File: src/rtl/uart_tx_fifo_pkg.sv
// Shared types for the UART transmit buffer.
// Holds the pacing FSM state encoding.
package uart_tx_fifo_pkg;

  typedef enum logic {
    IDLE     = 1'b0,
    WAIT_LOW = 1'b1
  } tx_state_e;

endpackage

File: src/rtl/uart_fifo_mem.sv
// Byte storage for the UART transmit buffer.
// One write port, one combinational read port.
module uart_fifo_mem #(
  parameter int DEPTH = 16,
  parameter int AW    = 4
) (
  input  logic          clk,
  input  logic          we,
  input  logic [AW-1:0] waddr,
  input  logic [7:0]    wdata,
  input  logic [AW-1:0] raddr,
  output logic [7:0]    rdata
);

  logic [7:0] mem_q [DEPTH];

  always_ff @(posedge clk) begin
    if (we) begin
      mem_q[waddr] <= wdata;
    end
  end

  assign rdata = mem_q[raddr];

endmodule

File: src/rtl/uart_tx_fifo.sv
// Transmit buffer between the port-0 write decode and tx_engine.
// Queues bytes and paces them out on the txrdy handshake.
module uart_tx_fifo
  import uart_tx_fifo_pkg::*;
#(
  parameter int DEPTH = 16,
  parameter int AW    = 4
) (
  input  logic        clk,
  input  logic        reset,
  input  logic        wr_en,
  input  logic [7:0]  din,
  input  logic        clr_ovf,
  input  logic        txrdy,
  output logic        tx_load,
  output logic [7:0]  tx_data,
  output logic        empty,
  output logic        full,
  output logic [AW:0] count,
  output logic        ovf
);

  localparam logic [AW-1:0] PTR_ONE  = AW'(1);
  localparam logic [AW:0]   CNT_ONE  = (AW+1)'(1);
  localparam logic [AW:0]   CNT_FULL = (AW+1)'(DEPTH);

  tx_state_e     state_q, state_d;
  logic [AW-1:0] wr_ptr_q, wr_ptr_d;
  logic [AW-1:0] rd_ptr_q, rd_ptr_d;
  logic [AW:0]   count_q, count_d;
  logic          ovf_q, ovf_d;
  logic          tx_load_q, tx_load_d;
  logic [7:0]    tx_data_q, tx_data_d;

  logic       pop;
  logic       accept;
  logic       drop;
  logic [7:0] rd_byte;

  assign empty = (count_q == '0);
  assign full  = (count_q == CNT_FULL);

  // A pop frees a slot on the same edge, so a write into a full FIFO
  // is still accepted; storage reads the old entry before it is overwritten.
  assign pop    = (state_q == IDLE) && !empty && txrdy;
  assign accept = wr_en && (!full || pop);
  assign drop   = wr_en && !accept;

  uart_fifo_mem #(
    .DEPTH (DEPTH),
    .AW    (AW)
  ) u_mem (
    .clk   (clk),
    .we    (accept),
    .waddr (wr_ptr_q),
    .wdata (din),
    .raddr (rd_ptr_q),
    .rdata (rd_byte)
  );

  always_comb begin
    wr_ptr_d = wr_ptr_q;
    rd_ptr_d = rd_ptr_q;
    count_d  = count_q;
    ovf_d    = ovf_q;
    if (accept) begin
      wr_ptr_d = wr_ptr_q + PTR_ONE;
    end
    if (pop) begin
      rd_ptr_d = rd_ptr_q + PTR_ONE;
    end
    unique case ({accept, pop})
      2'b10:   count_d = count_q + CNT_ONE;
      2'b01:   count_d = count_q - CNT_ONE;
      default: count_d = count_q;
    endcase
    // A drop on the same edge as a clear leaves the flag set.
    if (drop) begin
      ovf_d = 1'b1;
    end else if (clr_ovf) begin
      ovf_d = 1'b0;
    end
  end

  always_comb begin
    state_d   = state_q;
    tx_load_d = 1'b0;
    tx_data_d = tx_data_q;
    unique case (state_q)
      IDLE: begin
        if (pop) begin
          tx_load_d = 1'b1;
          tx_data_d = rd_byte;
          state_d   = WAIT_LOW;
        end
      end
      WAIT_LOW: begin
        if (!txrdy) begin
          state_d = IDLE;
        end
      end
      default: state_d = IDLE;
    endcase
  end

  always_ff @(posedge clk or negedge reset) begin
    if (!reset) begin
      state_q   <= IDLE;
      wr_ptr_q  <= '0;
      rd_ptr_q  <= '0;
      count_q   <= '0;
      ovf_q     <= 1'b0;
      tx_load_q <= 1'b0;
      tx_data_q <= 8'h00;
    end else begin
      state_q   <= state_d;
      wr_ptr_q  <= wr_ptr_d;
      rd_ptr_q  <= rd_ptr_d;
      count_q   <= count_d;
      ovf_q     <= ovf_d;
      tx_load_q <= tx_load_d;
      tx_data_q <= tx_data_d;
    end
  end

  assign tx_load = tx_load_q;
  assign tx_data = tx_data_q;
  assign count   = count_q;
  assign ovf     = ovf_q;

endmodule
File: config.mk
export PLATFORM = asap7
export DESIGN_NAME = uart_tx_fifo
export DESIGN_NICKNAME = d
export VERILOG_FILES = /design/src/rtl/uart_tx_fifo_pkg.sv /design/src/rtl/uart_fifo_mem.sv /design/src/rtl/uart_tx_fifo.sv
export SDC_FILE = /design/constraint.sdc
export NUM_CORES = 1
export LEC_CHECK = 0
export BUFFER_PORTS_ARGS = -buffer_cell BUFx3_ASAP7_75t_R
export CAP_MARGIN = 20
export CORE_ASPECT_RATIO = 1.4
export CORE_MARGIN = 0.5
export CORE_UTILIZATION = 50
export CORNER = BC
export DETAILED_ROUTE_END_ITERATION = 10
export PLACE_DENSITY = 0.71
export SLEW_MARGIN = 5
export SYNTH_ARGS = -nofsm -noshare
export SYNTH_HDL_FRONTEND = slang
export SYNTH_SLANG_ARGS = --single-unit
export TNS_END_PERCENT = 1
File: constraint.sdc
# times in ps, capacitances in fF
create_clock -name clk -period 245 [get_ports clk]
set_input_delay 49 -clock clk [delete_from_list [all_inputs] [get_ports clk]]
set_output_delay 49 -clock clk [all_outputs]
set_load 2 [all_outputs]
File: asap7_excerpts/config.mk
# Excerpt of asap7/config.mk
# The design's config.mk overrides what is set with ?=.
export DONT_USE_CELLS          = *x1p*_ASAP7* *xp*_ASAP7*
export DONT_USE_CELLS          += SDF* ICG*
export IO_PLACER_H             ?= M4
export IO_PLACER_V             ?= M5
export MIN_ROUTING_LAYER       ?= M2
export MIN_CLK_ROUTING_LAYER   ?= M4
export MAX_ROUTING_LAYER       ?= M7
File: asap7_excerpts/tech.lef
# Excerpt of asap7/lef/asap7_tech_1x_201209.lef
LAYER M1
  TYPE ROUTING ;
  DIRECTION VERTICAL ;
  PITCH 0.036 ;
  WIDTH 0.018 ;
END M1
LAYER M2
  TYPE ROUTING ;
  DIRECTION HORIZONTAL ;
  WIDTH 0.018 ;
  PITCH 0.045 0.036 ;
END M2
LAYER M3
  TYPE ROUTING ;
  DIRECTION VERTICAL ;
  PITCH 0.036 ;
  WIDTH 0.018 ;
END M3
LAYER M4
  TYPE ROUTING ;
  DIRECTION HORIZONTAL ;
  PITCH 0.048 ;
  WIDTH 0.024 ;
END M4
LAYER M5
  TYPE ROUTING ;
  DIRECTION VERTICAL ;
  PITCH 0.048 ;
  WIDTH 0.024 ;
END M5
LAYER M6
  TYPE ROUTING ;
  DIRECTION HORIZONTAL ;
  PITCH 0.064 ;
  WIDTH 0.032 ;
END M6
LAYER M7
  TYPE ROUTING ;
  DIRECTION VERTICAL ;
  PITCH 0.064 ;
  WIDTH 0.032 ;
  TYPE ROUTING ;
  DIRECTION VERTICAL ;
END M7
# Excerpt of asap7/lef/asap7sc7p5t_28_R_1x_220121a.lef
SITE asap7sc7p5t
  CLASS CORE ;
  SIZE 0.054 BY 0.270 ;
END asap7sc7p5t
File: asap7_excerpts/setRC.tcl
# Excerpt of asap7/setRC.tcl
# Resistance in kohm and capacitance in fF, per um of wire. Final timing uses extracted values instead.
set_layer_rc -layer M2 -resistance 4.62311E-02 -capacitance 1.84542E-01
set_layer_rc -layer M3 -resistance 3.63251E-02 -capacitance 1.53955E-01
set_layer_rc -layer M4 -resistance 2.03083E-02 -capacitance 1.89434E-01
set_layer_rc -layer M5 -resistance 1.93005E-02 -capacitance 1.71593E-01
set_layer_rc -layer M6 -resistance 1.18619E-02 -capacitance 1.76146E-01
set_layer_rc -layer M7 -resistance 1.25311E-02 -capacitance 1.47030E-01
set_wire_rc -signal -resistance 3.23151E-02 -capacitance 1.73323E-01
set_wire_rc -clock -resistance 5.13971E-02 -capacitance 1.44549E-01
File: asap7_excerpts/cells.lib
/* Excerpt of the cell library that the flow read, with its values unchanged. It holds, for a
   selection of cell families, the type with the most total area after synthesis. Some cells of the
   worst setup path after layout are included. Delay tables are given for some arcs of that path. Of
   an arc's conditions, only those that set its delay on the path are kept. Units and nominal
   conditions, the same in each file, are given once. Other cells, attributes and tables are
   omitted. */
/* asap7/lib/NLDM/asap7sc7p5t_AO_RVT_FF_nldm_211120.lib.gz */
library (asap7sc7p5t_AO_RVT_FF_nldm_211120) {
  delay_model : table_lookup;
  capacitive_load_unit (1,ff);
  leakage_power_unit : "1pW";
  time_unit : "1ps";
  voltage_unit : "1V";
  nom_temperature : 0;
  nom_voltage : 0.77;
  operating_conditions (PVT_0P77V_0C) {
    process : 1;
    temperature : 0;
    voltage : 0.77;
  }
  cell (AO21x1_ASAP7_75t_R) {
    area : 0.08748;
    leakage_power () {
      value : 82.0151;
    }
    pin (Y) {
      direction : output;
      function : "(A1 * A2) + (B)";
    }
    pin (A1) {
      direction : input;
      capacitance : 0.620008;
    }
    pin (A2) {
      direction : input;
      capacitance : 0.634173;
    }
    pin (B) {
      direction : input;
      capacitance : 0.634463;
    }
  }
}
/* asap7/lib/NLDM/asap7sc7p5t_OA_RVT_FF_nldm_211120.lib.gz */
library (asap7sc7p5t_OA_RVT_FF_nldm_211120) {
  lu_table_template (delay_template_7x7_x1) {
    variable_1 : input_net_transition;
    variable_2 : total_output_net_capacitance;
  }
  cell (OA21x2_ASAP7_75t_R) {
    area : 0.10206;
    leakage_power () {
      value : 118.393;
    }
    pin (Y) {
      direction : output;
      function : "(A1 * B) + (A2 * B)";
      timing () {
        related_pin : "B";
        timing_sense : positive_unate;
        timing_type : combinational;
        when : "(A1 * !A2)";
        cell_rise (delay_template_7x7_x1) {
          index_1 ("5, 10, 20, 40, 80, 160, 320");
          index_2 ("1.44, 2.88, 5.76, 11.52, 23.04, 46.08, 92.16");
          values ( \
            "16.2206, 18.7715, 23.1502, 31.1067, 46.4611, 76.8978, 137.659", \
            "17.1387, 19.688, 24.067, 32.0298, 47.3849, 77.8255, 138.587", \
            "18.9316, 21.4773, 25.8598, 33.8223, 49.1643, 79.6105, 140.368", \
            "21.713, 24.3251, 28.7729, 36.8195, 52.1936, 82.6403, 143.418", \
            "25.7161, 28.3808, 32.8934, 40.9589, 56.4464, 86.9932, 147.727", \
            "31.0501, 33.8855, 38.5195, 46.6284, 62.1785, 92.6434, 153.608", \
            "37.5161, 40.666, 45.6937, 54.1401, 69.7116, 100.244, 161.192" \
          );
        }
      }
    }
    pin (A1) {
      direction : input;
      capacitance : 0.618357;
    }
    pin (A2) {
      direction : input;
      capacitance : 0.64849;
    }
    pin (B) {
      direction : input;
      capacitance : 0.636321;
    }
  }
}
/* asap7/lib/NLDM/asap7sc7p5t_SIMPLE_RVT_FF_nldm_211120.lib.gz */
library (asap7sc7p5t_SIMPLE_RVT_FF_nldm_250407) {
  lu_table_template (delay_template_7x7) {
    variable_1 : input_net_transition;
    variable_2 : total_output_net_capacitance;
  }
  cell (AND2x2_ASAP7_75t_R) {
    area : 0.08748;
    cell_leakage_power : 91.3895;
    leakage_power () {
      value : 91.3895;
    }
    pin (Y) {
      direction : output;
      function : "(A * B)";
    }
    pin (A) {
      direction : input;
      capacitance : 0.565527;
    }
    pin (B) {
      direction : input;
      capacitance : 0.577011;
    }
  }
  cell (FAx1_ASAP7_75t_R) {
    area : 0.20412;
    pin (CON) {
      direction : output;
      function : "(!A * !B) + (!A * !CI) + (!B * !CI)";
      timing () {
        related_pin : "CI";
        timing_sense : negative_unate;
        timing_type : combinational;
        when : "(A * !B)";
        cell_fall (delay_template_7x7) {
          index_1 ("5, 10, 20, 40, 80, 160, 320");
          index_2 ("0.72, 1.44, 2.88, 5.76, 11.52, 23.04, 46.08");
          values ( \
            "10.9892, 14.0294, 19.9788, 31.7355, 55.1373, 101.879, 195.346", \
            "12.4386, 15.5025, 21.48, 33.2613, 56.6808, 103.44, 196.913", \
            "15.3452, 18.5059, 24.4997, 36.3204, 59.7828, 106.553, 200.036", \
            "19.2568, 23.4233, 30.4684, 42.4802, 65.9482, 112.765, 206.252", \
            "24.2047, 29.6151, 38.8998, 53.9053, 78.3794, 125.249, 218.742", \
            "30.1801, 37.2975, 49.3791, 69.267, 100.411, 150.234, 243.798", \
            "37.2115, 46.3424, 62.2412, 88.3059, 129.615, 193.806, 293.949" \
          );
        }
      }
    }
    pin (SN) {
      direction : output;
      function : "(A * B * !CI) + (A * !B * CI) + (!A * B * CI) + (!A * !B * !CI)";
    }
    pin (A) {
      direction : input;
      capacitance : 2.04328;
    }
    pin (B) {
      direction : input;
      capacitance : 2.24198;
    }
    pin (CI) {
      direction : input;
      capacitance : 1.65129;
    }
  }
  cell (NAND2x1_ASAP7_75t_R) {
    area : 0.08748;
    cell_leakage_power : 73.0228;
    leakage_power () {
      value : 73.0228;
    }
    pin (Y) {
      direction : output;
      function : "(!A) + (!B)";
    }
    pin (A) {
      direction : input;
      capacitance : 1.07898;
    }
    pin (B) {
      direction : input;
      capacitance : 1.08055;
    }
  }
  cell (XNOR2x1_ASAP7_75t_R) {
    area : 0.17496;
    pin (Y) {
      direction : output;
      function : "(A * B) + (!A * !B)";
      timing () {
        related_pin : "B";
        timing_sense : positive_unate;
        timing_type : combinational;
        when : "A";
        cell_rise (delay_template_7x7) {
          index_1 ("5, 10, 20, 40, 80, 160, 320");
          index_2 ("0.72, 1.44, 2.88, 5.76, 11.52, 23.04, 46.08");
          values ( \
            "14.3222, 15.7682, 18.2231, 22.494, 30.3464, 45.5787, 75.8628", \
            "15.2475, 16.6891, 19.1478, 23.4367, 31.2991, 46.5346, 76.8268", \
            "16.9695, 18.4264, 20.9045, 25.2026, 33.086, 48.3294, 78.6228", \
            "19.5197, 21.0044, 23.5344, 27.9265, 35.9312, 51.2158, 81.4997", \
            "23.2016, 24.7284, 27.3424, 31.7906, 39.8175, 55.2088, 85.5677", \
            "27.9449, 29.6063, 32.3423, 36.9622, 45.0867, 60.4646, 90.863", \
            "33.4665, 35.3585, 38.4442, 43.3694, 51.7756, 67.3256, 97.8166" \
          );
        }
      }
    }
    pin (A) {
      direction : input;
      capacitance : 1.68122;
    }
    pin (B) {
      direction : input;
      capacitance : 1.69924;
    }
  }
}
/* asap7/lib/NLDM/asap7sc7p5t_SEQ_RVT_FF_nldm_220123.lib */
library (asap7sc7p5t_SEQ_RVT_FF_nldm_220123) {
  cell (DFFHQNx1_ASAP7_75t_R) {
    area : 0.2916;
    leakage_power () {
      value : 150.698;
    }
    pin (QN) {
      direction : output;
      function : "IQN";
    }
    pin (CLK) {
      direction : input;
      capacitance : 0.52201;
    }
    pin (D) {
      direction : input;
      capacitance : 0.62135;
    }
    ff (IQN,IQNN) {
      clocked_on : "CLK";
      next_state : "!D";
    }
  }
}
# Use of the excerpt's cells after synthesis
[synth_cells_by_type]
columns = ["lib_cell", "count", "total_area_um2"]
rows = [
  ["DFFHQNx1", 128, 37.325],
  ["OA21x2", 114, 11.635],
  ["NAND2x1", 130, 11.372],
  ["AO21x1", 73, 6.386],
  ["AND2x2", 55, 4.811],
  ["XNOR2x1", 3, 0.525],
  ["FAx1", 2, 0.408],
  ["types not in the excerpt (27)", 268, 31.989],
  ["total", 773, 104.451],
]

# Cell delays on the worst setup path of the routed design
# Loads are pin plus wire capacitance. Wire resistance can move a delay away from a plain table lookup.
[layout_path_start]
kind = "register to register"
launch_clk_at_ps = 61.8
[layout_path_arcs]
columns = ["lib_cell", "pins", "edge_in_out", "wire_delay_in_ps", "input_transition_ps", "fanout", "load_cap_fF", "cell_delay_ps", "out_arrival_ps"]
rows = [
  ["DFFASRHQNx1", "CLK->QN", "rise->fall", 0.0, 11.6, 2, 2.05, 45.0, 106.8],
  ["AND5x2", "E->Y", "fall->fall", 0.3, 23.0, 2, 1.52, 27.2, 134.3],
  ["OR3x2", "B->Y", "fall->fall", 0.2, 8.5, 5, 4.84, 30.5, 165.0],
  ["INVx2", "A->Y", "fall->rise", 0.6, 20.0, 2, 2.88, 11.2, 176.7],
  ["FAx1", "CI->CON", "rise->fall", 0.2, 13.6, 2, 1.60, 17.3, 194.2],
  ["INVx1", "A->Y", "fall->rise", 0.1, 26.2, 2, 2.57, 16.6, 210.8],
  ["FAx1", "CI->CON", "rise->fall", 0.2, 21.5, 2, 1.50, 19.1, 230.1],
  ["INVx1", "A->Y", "fall->rise", 0.1, 25.8, 1, 0.86, 10.1, 240.3],
  ["OR2x2", "A->Y", "rise->rise", 0.1, 11.8, 1, 0.96, 15.6, 256.0],
  ["OA21x2", "B->Y", "rise->rise", 0.1, 6.6, 1, 2.04, 17.5, 273.6],
  ["XNOR2x1", "B->Y", "rise->rise", 0.2, 11.0, 1, 0.91, 15.8, 289.6],
]
[layout_path_end]
t_arrival_ps = 289.6
t_required_ps = 294.1
setup_slack_ps = 4.4

==> impl_metrics.json <==
{
  "dp_cells": 913,
  "ys_seq_elements": 152,
  "syn-cell-area_um2": 104.5,
  "synth_most_common_cell": "NAND2x1",
  "htree_levels": 4,
  "gr-usage-m2_pct": 24.77,
  "vias": 6782,
  "drv_cap": 0,
  "min_period_over_period_pct": 98.18,
  "m4_usage_pct": 2.578,
  "portBuffers": 29,
  "slew_headroom_pct": 71.96,
  "hold_violations": 0,
  "cp.required_ps": 294,
  "use_m3_pct": 21.46,
  "diodes": 0,
  "synth_xor_area_share_pct": 1.424,
  "synth_comb_area_leader": "compound AO/OA/AOI/OAI gates",
  "synth_top_cells_by_area": "DFFHQNx1 (36%), OA21x2 (11%), NAND2x1 (11%), DFFASRHQNx1 (8.7%), AO21x1 (6.1%)",
  "initial_utilization_pct": 50.54,
  "final_cells": 954,
  "final_nets": 830,
  "ant_nets": 0,
  "std_cell_rows": 63,
  "grtUsageTotal_pct": 10.48,
  "finalSetupViolations": 0,
  "drt_wl_total_mm": 1.995,
  "synthTopCellsByCount": "NAND2x1 (130), DFFHQNx1 (128), OA21x2 (114), AO21x1 (73), AND2x2 (55)",
  "clock-sinks": 152,
  "skew_ps": 3.892,
  "cts_root_buf": "BUFx4",
  "cts_buffer_depth": 2,
  "synth_area_per_cell_um2": 0.1351,
  "cp-start-kind": "flip-flop",
  "yosysWarnings": 1,
  "fillers": 989,
  "synth-compound-area-share_pct": 24.32,
  "power_density_nw_per_um2": 46460,
  "grt_max_degree": 51,
  "syn_to_final_growth_pct": 10.12,
  "via_per_inst": 7.109,
  "synthFlopType": "DFFHQNx1",
  "dpl.hpwl_mm": 1.357,
  "overflow": 0,
  "drc": 0,
  "yosys.area_share.adder_pct": 0.3908,
  "drv_slew": 0,
  "cts_tree": "built",
  "top_usage_layer": "M2",
  "min_period_ps": 240.6,
  "wl_per_cell_um": 2.091,
  "status": "complete, no violations",
  "hold_path_class": "in2reg",
  "fp.dieH_um": 18.10,
  "die-width_um": 13.22,
  "clk_transition_reported_paths_ps": 13,
  "end_kind": "flip-flop",
  "die_area_um2": 239.2,
  "setup_tns_ps": 0,
  "path_max_fanout": 5,
  "io_pins": 30,
  "drt_iter0_markers": 105,
  "synthSimpleGateAreaFrac_pct": 22.00,
  "worstMarginPinSlew_ps": 89.72,
  "grt_pass1_vias": 6028,
  "ir_drop_v": 0.01292,
  "syn_inst": 773,
  "clkLatencyLatePin_ps": 63,
  "netlist.top_cell.by_area": "DFFHQNx1",
  "fmax_ghz": 4.157,
  "synth_top_area_share_pct": 35.73,
  "power_leakage_nw": 69.99,
  "dr.pass1.iters": 4,
  "crit_type": "reg2reg",
  "cts-resized-gates": 0,
  "core_um2": 206.7,
  "crit_arrival_ps": 290,
  "synth_seq_area_share_pct": 44.44,
  "grt_pass1_wl_mm": 3.130,
  "drive_gt1_share_pct": 36.96,
  "gp_congestion": 0.5738,
  "cts_made_buffers": 17,
  "ys_async_sr_fraction_pct": 15.79,
  "yosys.cell_types.count": 34
}
## final timing paths
path / startpoint / end / slack (ps) / cells after the start
worst max-delay path: count[3] / count[3] / 4 / 10
min in group asynchronous: reset / tx_data[3] / 13 / 3
max in group asynchronous: reset / count[3] / 213 / 3
worst max register to register: count[3] / count[3] / 4 / 10
worst min-delay path: wr_en / ovf / 5 / 3
worst min register to register: ovf / ovf / 40 / 1
## registers in the layout (all words and copies together) (netlist names)
| register | cells |
|---|---|
| count | 5 |
| tx_data | 8 |
| state_q | 1 |
| tx_load | 1 |
| ovf | 1 |
| u_mem.mem_q | 128 |
| wr_ptr_q | 4 |
| rd_ptr_q | 4 |
## area by class of cell
cell class	instances	area (µm²)	area share, %
Inverter	45	2.041	1.775
Tap cell	126	3.674	3.194
Tie cell	24	1.050	0.9127
Clock inverter	9	0.7436	0.6465
Sequential cell	152	46.42	40.36
Timing Repair Buffer	67	6.313	5.489
Multi-Input combinational cell	508	50.29	43.72
Clock buffer	23	4.491	3.904
## cells in the final DEF (no fill, tap or decap), types with 2 or more instances in the layout
master | netlist | routed
OA21x2 | 114 | 114
DFFASRHQNx1 | 24 | 24
AOI22x1 | 8 | 8
OR2x2 | 6 | 6
XNOR2x2 | 6 | 6
BUFx12 | 0 | 3
AO221x1 | 16 | 16
INVx2 | 2 | 3
AND3x1 | 14 | 14
BUFx3 | 10 | 53
TIEHIx1 | 1 | 24
INVx1 | 42 | 41
OR3x1 | 15 | 14
INVx3 | 1 | 5
OAI22x1 | 9 | 9
BUFx8 | 0 | 2
DFFHQNx1 | 128 | 128
AND2x2 | 55 | 55
BUFx10 | 0 | 16
OR4x1 | 12 | 12
NOR2x1 | 17 | 17
BUFx6f | 9 | 9
INVx4 | 0 | 4
BUFx2 | 48 | 6
OR3x2 | 1 | 2
AO21x1 | 73 | 73
NAND2x1 | 130 | 130
FAx1 | 2 | 2
OA211x2 | 16 | 16
XNOR2x1 | 3 | 3
AOI21x1 | 3 | 3
AND4x1 | 2 | 2
## power by group
part | switching (W) | internal, W | total, W | leakage, nW
Combinational | 0.000992 | 0.00130 | 0.00229 | 44.0
Clock | 0.000377 | 0.000529 | 0.000905 | 4.78
Sequential | 0.000380 | 0.00177 | 0.00215 | 21.2
Total | 0.00175 | 0.00360 | 0.00534 | 70.0
## kinds of logic after synthesis
logic type / after synthesis
flip-flops: 152
AND/OR/NAND/NOR: 256
other: 1
AO/OA/AOI/OAI: 241
XOR/XNOR: 9
adder cells (fa/ha/maj): 2
buffers and inverters: 112
## critical path, stage by stage, from the launching register on
cell and delay [ps]:
DFFASRHQNx1 45, AND5x2 27, OR3x2 31, INVx2 11, FAx1 17, INVx1 17
FAx1 19, INVx1 10, OR2x2 16, OA21x2 17, XNOR2x1 16
## repair_timing
| action | 4_1_cts | 5_1_grt |
|---|---|---|
| hold buffers | 4 | 1 |
| endpoints found under the setup margin | 1 | 1 |
| pin swaps | 0 | 1 |
| endpoints found under the hold margin | 26 | 1 |
| setup buffers | 1 | 3 |
## metal layers
metal | wire (µm) | share of wire (%)
M2 | 801 | 40
M3 | 1016 | 51
M4 | 154 | 7.7
M5 | 22 | 1.1
M6 | 0 | 0
M7 | 0 | 0
## through the flow
stage               util (%)  setup slack [ps]  cell area, µm²  hold slack, ps  total power, W
finish                 55.65             4.450           115.0           4.626        0.005344
global route           55.65           -0.3188           115.0           2.325        0.005499
CTS                    55.49             2.346           114.7           1.913        0.005344
detailed placement     52.78            0.9811           109.1           39.48        0.004444
global placement       52.78             9.677           109.1           38.47        0.004415
floorplan                  -           -0.4777           105.5           32.10        0.004155
Note: power is estimated with default switching activity, not from simulation.
